<file path="config.mk">
export PLATFORM = ihp-sg13g2
export DESIGN_NAME = message_stream_splitter
export DESIGN_NICKNAME = d
export VERILOG_FILES = /design/src/rtl/message_pkg.sv /design/src/rtl/message_header_parser.sv /design/src/rtl/message_stream_splitter.sv
export SDC_FILE = /design/constraint.sdc
export NUM_CORES = 1
export LEC_CHECK = 0
export ABC_AREA = 0
export BUFFER_PORTS_ARGS = -buffer_cell sg13g2_buf_2
export CAP_MARGIN = 25
export CORE_ASPECT_RATIO = 1.1
export CORE_UTILIZATION = 58
export DETAILED_ROUTE_END_ITERATION = 10
export PLACE_DENSITY_LB_ADDON = 0.05
export SYNTH_ARGS = -nofsm -noshare
export SYNTH_HDL_FRONTEND = slang
export SYNTH_SLANG_ARGS = --single-unit
</file>
<file path="constraint.sdc">
create_clock -name clk -period 2.9 [get_ports clk]
set_clock_uncertainty 0.2 [all_clocks]
set_input_delay 0.145 -clock clk [delete_from_list [all_inputs] [get_ports clk]]
set_output_delay 0.145 -clock clk [all_outputs]
set_load 0.02 [all_outputs]
</file>
<file path="src/rtl/message_pkg.sv">
// Shared definitions for the message fabric: header field layout,
// splitter FSM states and per-lane packet counter width.
package message_pkg;

    localparam int COUNT_W = 16;

    typedef enum logic [1:0] {
        IDLE,
        FORWARD,
        DROP
    } state_t;

    function automatic int hdr_bit(input int width);
        return width - 1;
    endfunction

    function automatic int len_msb(input int width);
        return width - 2;
    endfunction

    function automatic int dest_msb(input int width, input int log_len);
        return width - 2 - log_len;
    endfunction

    function automatic bit header_fits(input int width, input int log_len,
                                       input int log_n);
        return width >= 1 + log_len + log_n;
    endfunction

endpackage

</file>
<file path="src/rtl/message_header_parser.sv">
// Combinational header field extraction, shared by splitter and combiner.
// Payload words pass through it too; the caller decides what is a header.
module message_header_parser
    import message_pkg::*;
#(
    parameter int WIDTH                 = 32,
    parameter int LOG_MAX_PACKET_LENGTH = 10,
    parameter int LOG_N_STREAMS         = 2
) (
    input  logic [WIDTH-1:0]                 word,
    output logic                             is_header,
    output logic [LOG_MAX_PACKET_LENGTH-1:0] length,
    output logic [LOG_N_STREAMS-1:0]         dest
);

    localparam int HB = hdr_bit(WIDTH);
    localparam int LM = len_msb(WIDTH);
    localparam int DM = dest_msb(WIDTH, LOG_MAX_PACKET_LENGTH);

    // Bits below the dest field are don't-care in a header.
    logic unused_word;

    assign is_header   = word[HB];
    assign length      = word[LM -: LOG_MAX_PACKET_LENGTH];
    assign dest        = word[DM -: LOG_N_STREAMS];
    assign unused_word = ^word;

endmodule

</file>
<file path="src/rtl/message_stream_splitter.sv">
// 1-to-N message demultiplexer routing whole packets by header dest field.
// Optional per-lane packet counters: MESSAGE_STREAM_SPLITTER_COUNT_EN.
module message_stream_splitter
    import message_pkg::*;
#(
    parameter int N_STREAMS             = 4,
    parameter int LOG_N_STREAMS         = 2,
    parameter int WIDTH                 = 32,
    parameter int MAX_PACKET_LENGTH     = 1024,
    parameter int LOG_MAX_PACKET_LENGTH = 10
) (
    input  logic                         clk,
    input  logic                         rst_n,
    input  logic [WIDTH-1:0]             in_data,
    input  logic                         in_nd,
    output logic [WIDTH*N_STREAMS-1:0]   out_data,
    output logic [N_STREAMS-1:0]         out_nd,
`ifdef MESSAGE_STREAM_SPLITTER_COUNT_EN
    output logic [COUNT_W*N_STREAMS-1:0] packet_count,
`endif
    output logic                         error
);

    localparam int LML = LOG_MAX_PACKET_LENGTH;
    localparam int LNS = LOG_N_STREAMS;
    localparam logic [LML-1:0] ONE = 1;

    // Reject configurations whose header cannot be encoded.
    if (!header_fits(WIDTH, LML, LNS)) begin : g_bad_width
        $error("WIDTH too small for header fields");
    end
    if ((1 << LNS) < N_STREAMS) begin : g_bad_dest
        $error("LOG_N_STREAMS too small for N_STREAMS");
    end
    if (MAX_PACKET_LENGTH > (1 << LML)) begin : g_bad_len
        $error("LOG_MAX_PACKET_LENGTH too small");
    end

    state_t         state;
    logic [LML-1:0] remaining;
    logic [LNS-1:0] dest;

    logic           hdr_is;
    logic [LML-1:0] hdr_len;
    logic [LNS-1:0] hdr_dest;
    logic           dest_ok;

    message_header_parser #(
        .WIDTH                 (WIDTH),
        .LOG_MAX_PACKET_LENGTH (LML),
        .LOG_N_STREAMS         (LNS)
    ) u_parser (
        .word      (in_data),
        .is_header (hdr_is),
        .length    (hdr_len),
        .dest      (hdr_dest)
    );

    // Lanes beyond N_STREAMS are unreachable; such packets get dropped.
    assign dest_ok = int'(hdr_dest) < N_STREAMS;

    // Packet FSM with registered lane outputs; lanes hold data when idle.
    always_ff @(posedge clk or negedge rst_n) begin
        if (!rst_n) begin
            state     <= IDLE;
            remaining <= '0;
            dest      <= '0;
            out_data  <= '0;
            out_nd    <= '0;
            error     <= 1'b0;
`ifdef MESSAGE_STREAM_SPLITTER_COUNT_EN
            packet_count <= '0;
`endif
        end else begin
            out_nd <= '0;
            if (in_nd) begin
                unique case (state)
                    IDLE: begin
                        if (!hdr_is) begin
                            error <= 1'b1;
                        end else if (dest_ok) begin
                            out_data[WIDTH*int'(hdr_dest) +: WIDTH] <= in_data;
                            out_nd[hdr_dest] <= 1'b1;
`ifdef MESSAGE_STREAM_SPLITTER_COUNT_EN
                            packet_count[COUNT_W*int'(hdr_dest) +: COUNT_W] <=
                                packet_count[COUNT_W*int'(hdr_dest) +: COUNT_W]
                                + 16'd1;
`endif
                            if (hdr_len != '0) begin
                                dest      <= hdr_dest;
                                remaining <= hdr_len;
                                state     <= FORWARD;
                            end
                        end else begin
                            error <= 1'b1;
                            if (hdr_len != '0) begin
                                remaining <= hdr_len;
                                state     <= DROP;
                            end
                        end
                    end
                    FORWARD: begin
                        out_data[WIDTH*int'(dest) +: WIDTH] <= in_data;
                        out_nd[dest] <= 1'b1;
                        remaining    <= remaining - ONE;
                        if (remaining == ONE) begin
                            state <= IDLE;
                        end
                    end
                    DROP: begin
                        remaining <= remaining - ONE;
                        if (remaining == ONE) begin
                            state <= IDLE;
                        end
                    end
                    default: state <= IDLE;
                endcase
            end
        end
    end

endmodule

</file>
== Word-level counts from Yosys, hierarchy flattened ==
Index checks and enable logic that the tools add are counted.

* Register bits: 147
* Word-level logic and storage cells: 55
* Input bits: 35
* Output and inout port bits: 133

* Shifts and indexed selects: 4
* Reduce and logical (&&, ||, !) cells: 12
* $lt $le $gt $ge: 4
* Eq/ne operators: 6
* Bitwise operators: 1
* Add/sub/neg operators: 3
* Mux-type cells: 19

{| class="wikitable"
|+ Operator list
! cell !! number
|-
| 128-bit bitwise mux || 2
|-
| 128-bit one-hot mux with 2 select lines || 1
|-
| 32-bit by 33-bit variable shift with 128-bit output, first input constant || 2
|-
| 32-bit by 33-bit indexed part select with 128-bit output || 2
|-
| 128-bit two-way mux || 1
|-
| 7-bit negation with 33-bit output || 2
|-
| 10-bit two-way mux || 2
|-
| 10-bit one-hot mux with 2 select lines || 1
|-
| 4-bit AND reduction || 3
|-
| 10-bit by 1-bit equality test with 1-bit output, second input constant || 1
|-
| 10-bit nonzero test || 1
|-
| 10-bit by 1-bit subtractor with 10-bit output, second input constant || 1
|-
| 4-bit two-way mux || 2
|-
| 4-bit one-hot mux with 2 select lines || 1
|-
| 2-bit by 3-bit < comparator with 1-bit output, second input constant || 2
|-
| 2-bit two-way mux || 3
|-
| 3-bit AND reduction || 2
|-
| 1-bit demux with 2-bit select || 2
|-
| 2-bit by 1-bit >= comparator with 1-bit output, second input constant || 2
|-
| 2-bit inequality test, second input constant || 2
|-
| 2-bit one-hot mux with 2 select lines || 1
|-
| 2-bit nonzero test || 2
|-
| 1-bit two-way mux || 3
|-
| 2-bit by 1-bit equality test with 1-bit output, second input constant || 1
|-
| 6 further kinds || 7
|}

== Depth between registers and ports, before layout ==
Gate-level depths: netlist (run 1).

* Word-level depth: 7
* Depth in mapped cells: 8
* Gate-level depth less buffers: 4

== Hierarchy ==
Synthesis (run 1) repeated with hierarchy kept, for this count alone.

* Cells, all modules: 413
* Area total of the unflattened synthesis: 11174.9 sq um

{| class="wikitable"
|+ Modules (own cells, without submodules)
! module !! area an instance (sq um) !! times used !! cells an instance !! seq. area each (sq um)
|-
| message_stream_splitter || 11080.5 || 1 || 400 || 7152.4
|-
| message_header_parser || 94.3 || 1 || 13 || 0.0
|}

== Least setup slack after synthesis (run 1) ==
OpenSTA, ideal clock, no wires.

* Path kind: register to register
* Start: register remaining[0]
* End: register remaining[6]
* Data arrival time: 0.909 ns
* Period minus slack after synthesis: 1.248 ns
* Slack: 1.652 ns
* Data required time: 2.561 ns
* Path buffers: 2
* Library setup time: 0.139 ns
* Stages on the path, launching flop included: 7
* Cells stage by stage: dfrbpq_1 -> buf_8 -> or4_1 -> buf_4 -> nor3_1 -> mux2_1 -> a221oi_1

* Longest elaborated chain between the ends: 2

{| class="wikitable"
|+ RTL lines
! element !! line !! RTL
|-
| from (decl) || message_stream_splitter.sv:40 || <nowiki>logic [LML-1:0] remaining;</nowiki>
|-
| from (signal assigned) || message_stream_splitter.sv:91 || <nowiki>remaining <= hdr_len;</nowiki>
|-
| from (signal assigned) || message_stream_splitter.sv:97 || <nowiki>remaining <= hdr_len;</nowiki>
|-
| from (signal assigned) || message_stream_splitter.sv:105 || <nowiki>remaining <= remaining - ONE;</nowiki>
|-
| 10-bit by 1-bit subtractor with 10-bit output || message_stream_splitter.sv:105, message_stream_splitter.sv:111 ||
|-
| 10-bit one-hot mux with 2 select lines || message_stream_splitter.sv:77 || <nowiki>unique case (state)</nowiki>
|}

No other way between the ends.
A chain may end at the register's enable or synchronous reset.

== Worst setup path after layout (run 1) ==
* Start: register state[0]
* End: register out_data[108]

* Longest elaborated chain between the ends: 3
* Elaborated cells on any way between the ends: 6
* Classes of those cells: 2 x eq/ne; 1 x mux; 3 x reduce/logical

{| class="wikitable"
|+ RTL lines
! element !! line !! RTL
|-
| from (decl) || message_stream_splitter.sv:39 || <nowiki>state_t state;</nowiki>
|-
| from (signal assigned) || message_stream_splitter.sv:65 || <nowiki>state <= IDLE;</nowiki>
|-
| from (signal assigned) || message_stream_splitter.sv:92 || <nowiki>state <= FORWARD;</nowiki>
|-
| from (signal assigned) || message_stream_splitter.sv:98 || <nowiki>state <= DROP;</nowiki>
|-
| 2-bit by 1-bit equality test with 1-bit output / 2-bit zero test (equally long branches) || message_stream_splitter.sv:77 ||
|-
| 2-bit nonzero test (no line) / 2-bit inequality test (equally long branches) || n/a ||
|-
| 3-bit AND reduction (no line) || n/a ||
|-
| to (signal, indexed assignment) || message_stream_splitter.sv:82 || <nowiki>out_data[WIDTH*int'(hdr_dest) +: WIDTH] <= in_data;</nowiki>
|-
| to (signal, indexed assignment) || message_stream_splitter.sv:103 || <nowiki>out_data[WIDTH*int'(dest) +: WIDTH] <= in_data;</nowiki>
|-
| to (decl) || message_stream_splitter.sv:16 || <nowiki>output logic [WIDTH*N_STREAMS-1:0] out_data,</nowiki>
|}

Several ways; a longest one is shown, not always the timed one.

==> results of run 1 <==
stage by stage:
step	hold WS, ns	area [um2]	utilization	std cells
after floorplan	0.0420	11400	-	425
after global placement	0.0900	12500	0.654	605
after detailed placement	0.0914	12500	0.654	605
after CTS	0.0986	14600	0.766	702
after global routing	0.112	14600	0.766	702
final	0.0990	14600	0.766	702
kinds of logic after synthesis:
family	count (synthesis)	share of synthesized area
buf+inv	52	0.0785
flops	146	0.629
compound gates	28	0.0274
simple gates	73	0.0643
mux	126	0.201
power by group:
group | switching (mW) | internal (mW)
Sequential | 0.392 | 4.02
Combinational | 1.14 | 1.10
Clock | 0.707 | 1.65
state kept, by name, summed over array words and instances (netlist names):
signal     count
out_data     128
remaining     10
out_nd         4
dest           2
error          1
state          1
routing by layer:
metal / GRT usage / part of all wire
Metal5: 0 / 0
Metal4: 0.00414 / 0.029
Metal3: 0.166 / 0.45
Metal2: 0.257 / 0.52
cell usage in the layout, fill, tap and decap left out, types with 2 or more instances in the layout:
cell type,count
a21o_1,6
a21oi_1,3
a21oi_2,2
a221oi_1,4
a22oi_1,2
and2_1,4
and3_1,2
buf_1,45
buf_16,16
buf_2,168
buf_8,34
dfrbpq_1,146
dlygate4sd3_1,34
inv_1,28
inv_4,2
mux2_1,126
nand2_1,6
nand2b_1,2
nand3_1,10
nand3b_1,5
nand4_1,11
nor2_1,7
nor3_1,12
nor4_1,5
o21ai_1,11
or4_1,2
final timing paths:
kind / start / endpoint / cells after the start
hold reg to reg: error$_DFFE_PN0P_ / error$_DFFE_PN0P_ / 1
setup / recovery: state[0]$_DFFE_PN0P_ / out_data[108]$_DFFE_PN0P_ / 6
hold / removal: error$_DFFE_PN0P_ / error$_DFFE_PN0P_ / 1
min in group asynchronous: rst_n / out_data[79]$_DFFE_PN0P_ / 2
max in group asynchronous: rst_n / out_data[25]$_DFFE_PN0P_ / 5
setup reg to reg: state[0]$_DFFE_PN0P_ / out_data[108]$_DFFE_PN0P_ / 6
timing repair:
action	CTS	global route
hold buffers	34	0
hold endpoints to repair	147	0
setup buffers	0	0
resized for setup	0	0
worst max-delay path: stages, from the launching register on:
cell and delay, ns:
dfrbpq_1 0.21, buf_1 0.24, o21ai_1 0.13, a21oi_1 0.27, buf_1 0.28, buf_1 0.26
mux2_1 0.21
synthesized netlist by cell type:
master / instances
a21o_1: 6
a21oi_1: 3
a21oi_2: 2
a221oi_1: 4
a22oi_1: 2
and2_1: 4
and3_1: 2
buf_1: 4
buf_16: 7
buf_2: 5
buf_4: 7
buf_8: 12
dfrbpq_1: 146
inv_1: 14
inv_4: 2
inv_8: 1
mux2_1: 126
nand2_1: 6
nand2_2: 1
nand2b_1: 2
nand3_1: 10
nand3b_1: 5
nand4_1: 11
nor2_1: 7
nor2_2: 1
nor2b_1: 1
nor3_1: 12
nor3_2: 1
nor4_1: 5
nor4_2: 1
o21ai_1: 11
or2_1: 1
or3_1: 1
or4_1: 2
cell type report:
| class | count | area [um2] |
|---|---|---|
| clock inverters | 14 | 76.2 |
| multi-input cells | 227 | 3330 |
| flip-flops and latches | 146 | 7150 |
| repair buffers | 249 | 2440 |
| fillers | 694 | 4480 |
| inverters | 17 | 116 |
| clock buffers | 49 | 1500 |
==> key figures, run 1 <==
Clock tree
  • Worst-Skew Late Latency: 0.36 ns
  • H-tree depth: 5
  • Num CTS Buffers: 49
  • Deepest clock path buffer count: 3
  • CTS tree: built
  • CTS Sinks: 146
  • Clock-pin slew on the worst setup and hold paths: 0.03 ns
  • Root buf cell: buf_8

Routing
  • Vias: 4304
  • DRC Markers: 0
  • Metal4 wire length: 687 um
  • Initial DRT Pass Iterations: 4
  • WL final: 23500 um
  • Metal3 wire len: 10600 um
  • WL Metal2: 12200 um
  • Via density: 6.13
  • WL/cell: 33.5 um
  • Initial DRC Count: 290
  • Post-route ant nets: 0

Pwr
  • Static leakage: 427 nW
  • Worst VDD drop: 5340 uV
  • Power Density: 616 nW/um2
  • Pwr Total: 9.01 mW

STA
  • Final worst setup slack: 0.976 ns
  • Highest clock rate: 0.520 GHz
  • Actual slew at the worst max-slew pin: 0.585 ns
  • Final hold viol count: 0
  • Crit path time final: 1.92 ns
  • RSZ-0062 raised after global routing: no
  • Pins over their fanout limit: 1
  • Final Cycle Share: 0.663
  • TNS Setup: 0 ns
  • Max-slew headroom: 0.767
  • Final Max Tran Viols: 0
  • Final setup viols: 0

Critical path
  • Peak fanout along the critical path: 8
  • Critical Path RT: 2.94 ns
  • R2R Setup Slk: 0.98 ns
  • CP endpoint kind: flip-flop
  • CP Launch Type: flip-flop
  • Setup Crit Path Kind: reg -> reg
  • Worst EP arrival: 1.96 ns

Floorplan
  • Io pins: 168
  • Die width: 169 um
  • Die area: 30600 um2
  • Die Ht: 182 um
  • Starting Density: 0.596
  • Rows: 38
  • Core Area: 19100 um2
  • Tap cell count: 0

Placement
  • Number of port buffers: 167
  • Routability cong.: 0.553
  • Dpl ws: 1.00 ns
  • HPWL after DPL: 17300 um

Worst hold path
  • Hold WC Path Type: reg -> reg

Finish
  • Fin nets: 725
  • Layout area overhead: 28.6%
  • Layout cell share with drive strength beyond 1: 0.325
  • # diodes: 0

Yosys
  • Syn Nets: 460
  • Syn Area/Cell: 26.8 um2
  • Synthesized flop and latch total: 146
  • Post-synthesis sequential area ratio: 0.629
  • Post-synth top area cell: dfrbpq_1
  • Area contributors post-synth: dfrbpq_1 (63%), mux2_1 (20%), buf_16 (2.8%), buf_8 (2.5%), nand4_1 (1.1%)
  • Yosys top cell area share: 0.629
  • Ys Warns: 1
  • Netlist Area Pre-Place: 11400 um2
  • Synth unique cells: 34
  • Syn Inst Count: 425

GRT
  • GRT Overall Usage: 0.104
  • Number of global-route vias before repair: 4635
  • GRT overflow: 0
  • Antenna violations before repair: 0
  • Global-route wire length before repair: 35600 um
  • Largest net degree at the start of global routing: 17

Outcome
  • Status: complete, but fails checks
  • Failing checks: max-fanout violations

Job
  • Max-Cap Viols: 0
Power figures use the tool's default switching activity.
==> run 2, diff against run 1 <==
CORE_UTILIZATION = 53   (was 58)
clock period = 1.8 ns   (was 2.9 ns; I/O delays follow)
==> run 2 against run 1 <==
The flow still finishes with violations (max-fanout violations). Largest cell class unchanged. Setup slack lost 0.76 ns. Core utilization shrank 6.6 points. Clock power grew 62%. Sequential share of layout area shrank 0.34 points. Routed wire length shrank 0.37%. Combinational power grew 61%. Final area grew 0.70%. Critical path depth is the same. Power grew 61%. Via count shrank 0.91%. Non-clock buffer count grew 9.
==> key figures, run 2 (synthesized netlist as in run 1, its figures left out) <==
STA
  • Final setup viols: 0
  • Final worst setup slack: 0.217 ns
  • RSZ-0062 raised after global routing: no
  • Pins over their fanout limit: 1
  • Max-slew headroom: 0.861
  • Highest clock rate: 0.632 GHz
  • Final hold viol count: 0
  • Actual slew at the worst max-slew pin: 0.350 ns
  • Crit path time final: 1.58 ns
  • TNS Setup: 0 ns
  • Final Cycle Share: 0.879
  • Final Max Tran Viols: 0

Critical path
  • R2r endpoint: out_data[0]$_DFFE_PN0P_
  • Peak fanout along the critical path: 8
  • Worst path slowest cell: buf_1
  • Critical Path Most Common Cell: buf_1
  • Setup Crit Path Kind: reg -> reg
  • Critical Path RT: 1.85 ns
  • CP peak stage delay: 0.24 ns
  • Number of cells on the worst reg-to-reg path: 6
  • CP cell instances: buf_1, nor3_1, o21ai_1, buf_2, buf_1, mux2_1
  • RR Startpoint: state[0]$_DFFE_PN0P_
  • R2R Setup Slk: 0.22 ns
  • CP Launch Type: flip-flop
  • Worst EP arrival: 1.63 ns
  • CP endpoint kind: flip-flop

Floorplan
  • Rows: 40
  • Io pins: 168
  • Die area: 33000 um2
  • Die Ht: 189 um
  • Core Area: 21000 um2
  • Tap cell count: 0
  • Die width: 175 um
  • Starting Density: 0.540

Clock tree
  • Post-CTS setup buffers: 0
  • Worst-Skew Late Latency: 0.37 ns
  • Root buf cell: buf_8
  • CTS tree: built
  • Clock-pin slew on the worst setup and hold paths: 0.03 ns
  • H-tree depth: 5
  • CTS Sinks: 146
  • Num CTS Buffers: 49
  • Deepest clock path buffer count: 3

Routing
  • Vias: 4265
  • DRC Markers: 0
  • Post-route ant nets: 0
  • Initial DRC Count: 241
  • Initial DRT Pass Iterations: 4
  • Via density: 6.00
  • WL Metal2: 12300 um
  • WL final: 23400 um
  • Metal4 wire length: 426 um
  • WL/cell: 32.9 um
  • Metal3 wire len: 10700 um

GRT
  • GRT overflow: 0
  • Number of global-route vias before repair: 4627
  • Antenna violations before repair: 0
  • Global-route wire length before repair: 35200 um
  • GRT Overall Usage: 0.0957
  • Largest net degree at the start of global routing: 17

Placement
  • Number of port buffers: 167
  • Routability cong.: 0.541
  • HPWL after DPL: 17400 um
  • Dpl ws: 0.227 ns

Pwr
  • Clock share of power: 0.262
  • P_sw: 3.59 mW
  • Logic pwr share: 0.248
  • Worst VDD drop: 7450 uV
  • Share of power burned in registers: 0.490
  • Static leakage: 531 nW
  • Power Density: 986 nW/um2
  • Int Pwr: 10.9 mW
  • Switch share: 0.247

Finish
  • Biggest regs: out_data (128), remaining (10), out_nd (4)
  • Layout cell share with drive strength beyond 1: 0.331
  • # diodes: 0
  • Layout area overhead: 29.4%
  • Reg with most FFs: out_data
  • Commonest non-fill, non-tap cells in the layout: buf_2 (174), dfrbpq_1 (146), mux2_1 (126), buf_1 (47), buf_8 (36)
  • Max reg flops: 128
  • Fin nets: 734
  • Commonest non-fill, non-tap cell in the layout: buf_2

Worst hold path
  • WHS Endpoint: out_data[113]$_DFFE_PN0P_
  • Hold WC Path Type: in -> reg
  • Hold path cells: 3
  • Hold Crit Start: in_data[17]

Job
  • Max-Cap Viols: 0

Outcome
  • Failing checks: max-fanout violations
  • Status: complete, but fails checks
-- run 2: cell count changes in the layout (fill, tap and decap cells not counted) --
cell	change
buf_2	+6
buf_4	-1
buf_1	+2
buf_8	+2
-- run 2: routing by layer --
layer	share of wire	track usage	vias up
Metal2	0.52	0.236	1998
Metal5	0	0	-
Metal4	0.018	0.00137	0
Metal1	-	-	2200
Metal3	0.46	0.154	67
-- run 2: layout make-up --
| class | instances | area, um2 |
|---|---|---|
| Multi-Input combinational cell | 227 | 3330 |
| Inverter | 17 | 116 |
| Timing Repair Buffer | 258 | 2550 |
| Fill cell | 904 | 6320 |
| Clock buffer | 49 | 1500 |
| Clock inverter | 14 | 76.2 |
| Sequential cell | 146 | 7150 |
-- run 2: worst max-delay path by stage --
| stage | from | cells after the start | slack [ns] | endpoint |
|---|---|---|---|---|
| 2_1_floorplan | remaining[0]$_DFFE_PN0P_ | 6 | 0.55 | remaining[6]$_DFFE_PN0P_ |
| 3_3_place_gp | state[0]$_DFFE_PN0P_ | 6 | 0.30 | out_data[29]$_DFFE_PN0P_ |
| 3_5_place_dp | state[0]$_DFFE_PN0P_ | 6 | 0.23 | out_data[29]$_DFFE_PN0P_ |
| 4_1_cts | state[0]$_DFFE_PN0P_ | 6 | 0.22 | out_data[30]$_DFFE_PN0P_ |
| 5_1_grt | state[0]$_DFFE_PN0P_ | 6 | 0.13 | out_data[29]$_DFFE_PN0P_ |
| 6_report | state[0]$_DFFE_PN0P_ | 6 | 0.22 | out_data[0]$_DFFE_PN0P_ |
-- run 2: worst max-delay path: cells and delay by family (launching register included) --
kind                   cells  cell delay (ns)
AND/OR/NAND/NOR            1             0.09
flip-flops                 1             0.23
AO/OA/AOI/OAI              1             0.12
buffers and inverters      3             0.61
multiplexers               1             0.21
-- run 2: repair_timing --
item                      CTS  global route
hold endpoints to repair  155             0
hold buffers               34             0
resized for setup           0             0
-- run 2: through the flow --
step | power (mW) | instance area, um2 | hold slack [ns] | cells | utilization
final | 14.5 | 14700 | 0.105 | 711 | 0.700
after global routing | 15.1 | 14700 | 0.0927 | 711 | 0.700
after CTS | 14.6 | 14700 | 0.0845 | 711 | 0.700
after detailed placement | 10.7 | 12600 | 0.0962 | 614 | 0.598
after global placement | 10.7 | 12600 | 0.0931 | 614 | 0.598
after floorplan | 9.30 | 11400 | -0.0130 | 425 | -
-- run 2: power groups by stage --
stage	clock [mW]	sequential, mW	combinational (mW)
6_report	3.80	7.11	3.60
5_1_grt	3.97	7.26	3.86
4_1_cts	3.82	7.14	3.66
3_5_place_dp	0	7.15	3.60
3_3_place_gp	0	7.14	3.55
2_1_floorplan	0	7.74	1.56
==> run 3, diff against run 2 <==
BUFFER_PORTS_ARGS = -buffer_cell sg13g2_buf_1   (was -buffer_cell sg13g2_buf_2)
==> run 3 against run 2 <==
The flow still finishes with violations (max-fanout violations). Core utilization shrank 1.2 points. Routed wire length shrank 1.9%. Final cell count grew 1.1%. Sequential cell count is the same. Final area shrank 1.7%. Hold slack lost 0.00053 ns. Critical path depth grew 1. Power shrank 2.5%. First-iteration DRC count shrank 5.4%. Setup slack gained 0.032 ns.
==> key figures, run 3 (synthesized netlist as in run 1, its figures left out) <==
Clock tree
  • Post-CTS setup buffers: 0
  • Post-CTS sizing: 0
  • Root buf cell: buf_8
  • CTS tree: built
  • Clock-pin slew on the worst setup and hold paths: 0.03 ns
  • Worst-Skew Late Latency: 0.36 ns
  • Post-cts hold buffer count: 35
  • Deepest clock path buffer count: 3
  • Num CTS Buffers: 49
  • CTS Sinks: 146
  • H-tree depth: 5

STA
  • Highest clock rate: 0.645 GHz
  • RSZ-0062 raised after global routing: no
  • Final hold viol count: 0
  • Final Max Tran Viols: 0
  • Pins over their fanout limit: 1
  • Final Cycle Share: 0.861
  • TNS Setup: 0 ns
  • Max-slew headroom: 0.891
  • Crit path time final: 1.55 ns
  • Final setup viols: 0
  • Actual slew at the worst max-slew pin: 0.272 ns

Finish
  • Sequential cell area: 7150 um2
  • # diodes: 0
  • Commonest non-fill, non-tap cells in the layout: buf_1 (218), dfrbpq_1 (146), mux2_1 (126), dlygate4sd3_1 (35), buf_8 (34)
  • Fillers: 885
  • Cell area after layout: 14500 um2
  • Layout cell share with drive strength beyond 1: 0.0987
  • Biggest regs: out_data (128), remaining (10), out_nd (4)
  • Area occupied by multi-input gates: 3330 um2
  • Reg with most FFs: out_data
  • Fin nets: 742
  • Max reg flops: 128
  • Commonest non-fill, non-tap cell in the layout: buf_1
  • Layout area overhead: 27.3%

Pwr
  • Worst VDD drop: 7350 uV
  • Static leakage: 542 nW
  • Power Density: 978 nW/um2

Routing
  • DRC Markers: 0
  • Initial DRT Pass Iterations: 4
  • WL final: 23000 um
  • Vias: 4246
  • WL/cell: 31.9 um
  • Via density: 5.91
  • Initial DRC Count: 228
  • Post-route ant nets: 0

Worst hold path
  • Hold path cells: 1
  • Hold WC Path Type: reg -> reg

GRT
  • Number of global-route vias before repair: 4839
  • Antenna violations before repair: 0
  • GRT Overall Usage: 0.0963
  • GRT overflow: 0
  • Global-route wire length before repair: 35900 um
  • Largest net degree at the start of global routing: 17

Critical path
  • CP Launch Type: flip-flop
  • Peak fanout along the critical path: 8
  • Setup Crit Path Kind: reg -> reg
  • Number of cells on the worst reg-to-reg path: 7
  • Crit path capture: out_data[41]$_DFFE_PN0P_
  • R2r endpoint: out_data[41]$_DFFE_PN0P_
  • R2R Setup Slk: 0.25 ns
  • Setup crit start: state[0]$_DFFE_PN0P_
  • RR Startpoint: state[0]$_DFFE_PN0P_
  • CP endpoint kind: flip-flop
  • Worst EP arrival: 1.59 ns
  • Critical Path RT: 1.84 ns

Placement
  • Area after DPL: 12300 um2
  • HPWL after DPL: 17700 um
  • Routability cong.: 0.554
  • Number of port buffers: 167

Floorplan
  • Core Area: 21000 um2
  • Io pins: 168
  • Die area: 33000 um2
  • Rows: 40
  • Die Ht: 189 um
  • Starting Density: 0.540
  • Die width: 175 um
  • Tap cell count: 0

Outcome
  • Failing checks: max-fanout violations
  • Status: complete, but fails checks

Job
  • Max-Cap Viols: 0
==> run 3: metrics by stage <==
step                setup WS (ns)   util  hold WS, ns  std cells  power, mW
finish                      0.249  0.688        0.105        719       14.2
global route                0.142  0.688        0.109        719       14.7
CTS                         0.251  0.688        0.105        719       14.3
detailed placement          0.251  0.586       0.0973        621       10.4
global placement            0.244  0.585       0.0992        620       10.4
floorplan                   0.552      -      -0.0130        425       9.30
==> run 3: worst min path at each step <==
stage / startpoint / endpoint / slack [ns]
2_1_floorplan: rst_n / dest[0]$_DFFE_PN0P_ / -0.01
3_3_place_gp: out_data[95]$_DFFE_PN0P_ / out_data[95]$_DFFE_PN0P_ / 0.1
3_5_place_dp: out_data[95]$_DFFE_PN0P_ / out_data[95]$_DFFE_PN0P_ / 0.1
4_1_cts: out_data[95]$_DFFE_PN0P_ / out_data[95]$_DFFE_PN0P_ / 0.10
5_1_grt: out_data[95]$_DFFE_PN0P_ / out_data[95]$_DFFE_PN0P_ / 0.11
6_report: error$_DFFE_PN0P_ / error$_DFFE_PN0P_ / 0.10
==> run 3: layout make-up <==
class	count	area share
clock inverters	14	0.00526
multi-input cells	227	0.230
clock buffers	49	0.104
repair buffers	266	0.159
inverters	17	0.00802
flip-flops and latches	146	0.494
==> run 3: routing by layer <==
metal / global-route usage / routed length [um] / up-vias
Metal5: 0 / 9 / -
Metal3: 0.160 / 10900 / 69
Metal1: - / - / 2204
Metal4: 0 / 391 / 3
Metal2: 0.233 / 11700 / 1970
==> run 3: worst max-delay path: stages, from the launching register on <==
cell and delay, ns:
dfrbpq_1 0.21, buf_1 0.20, nand3b_1 0.12, o21ai_1 0.06
nand2_1 0.10, buf_1 0.18, buf_2 0.19, mux2_1 0.16
==> run 3: report_power, final <==
part / switching, mW / internal [mW] / total (mW)
Clock: 1.13 / 2.65 / 3.78
Combinational: 1.79 / 1.49 / 3.28
Sequential: 0.612 / 6.48 / 7.10
Total: 3.53 / 10.6 / 14.2
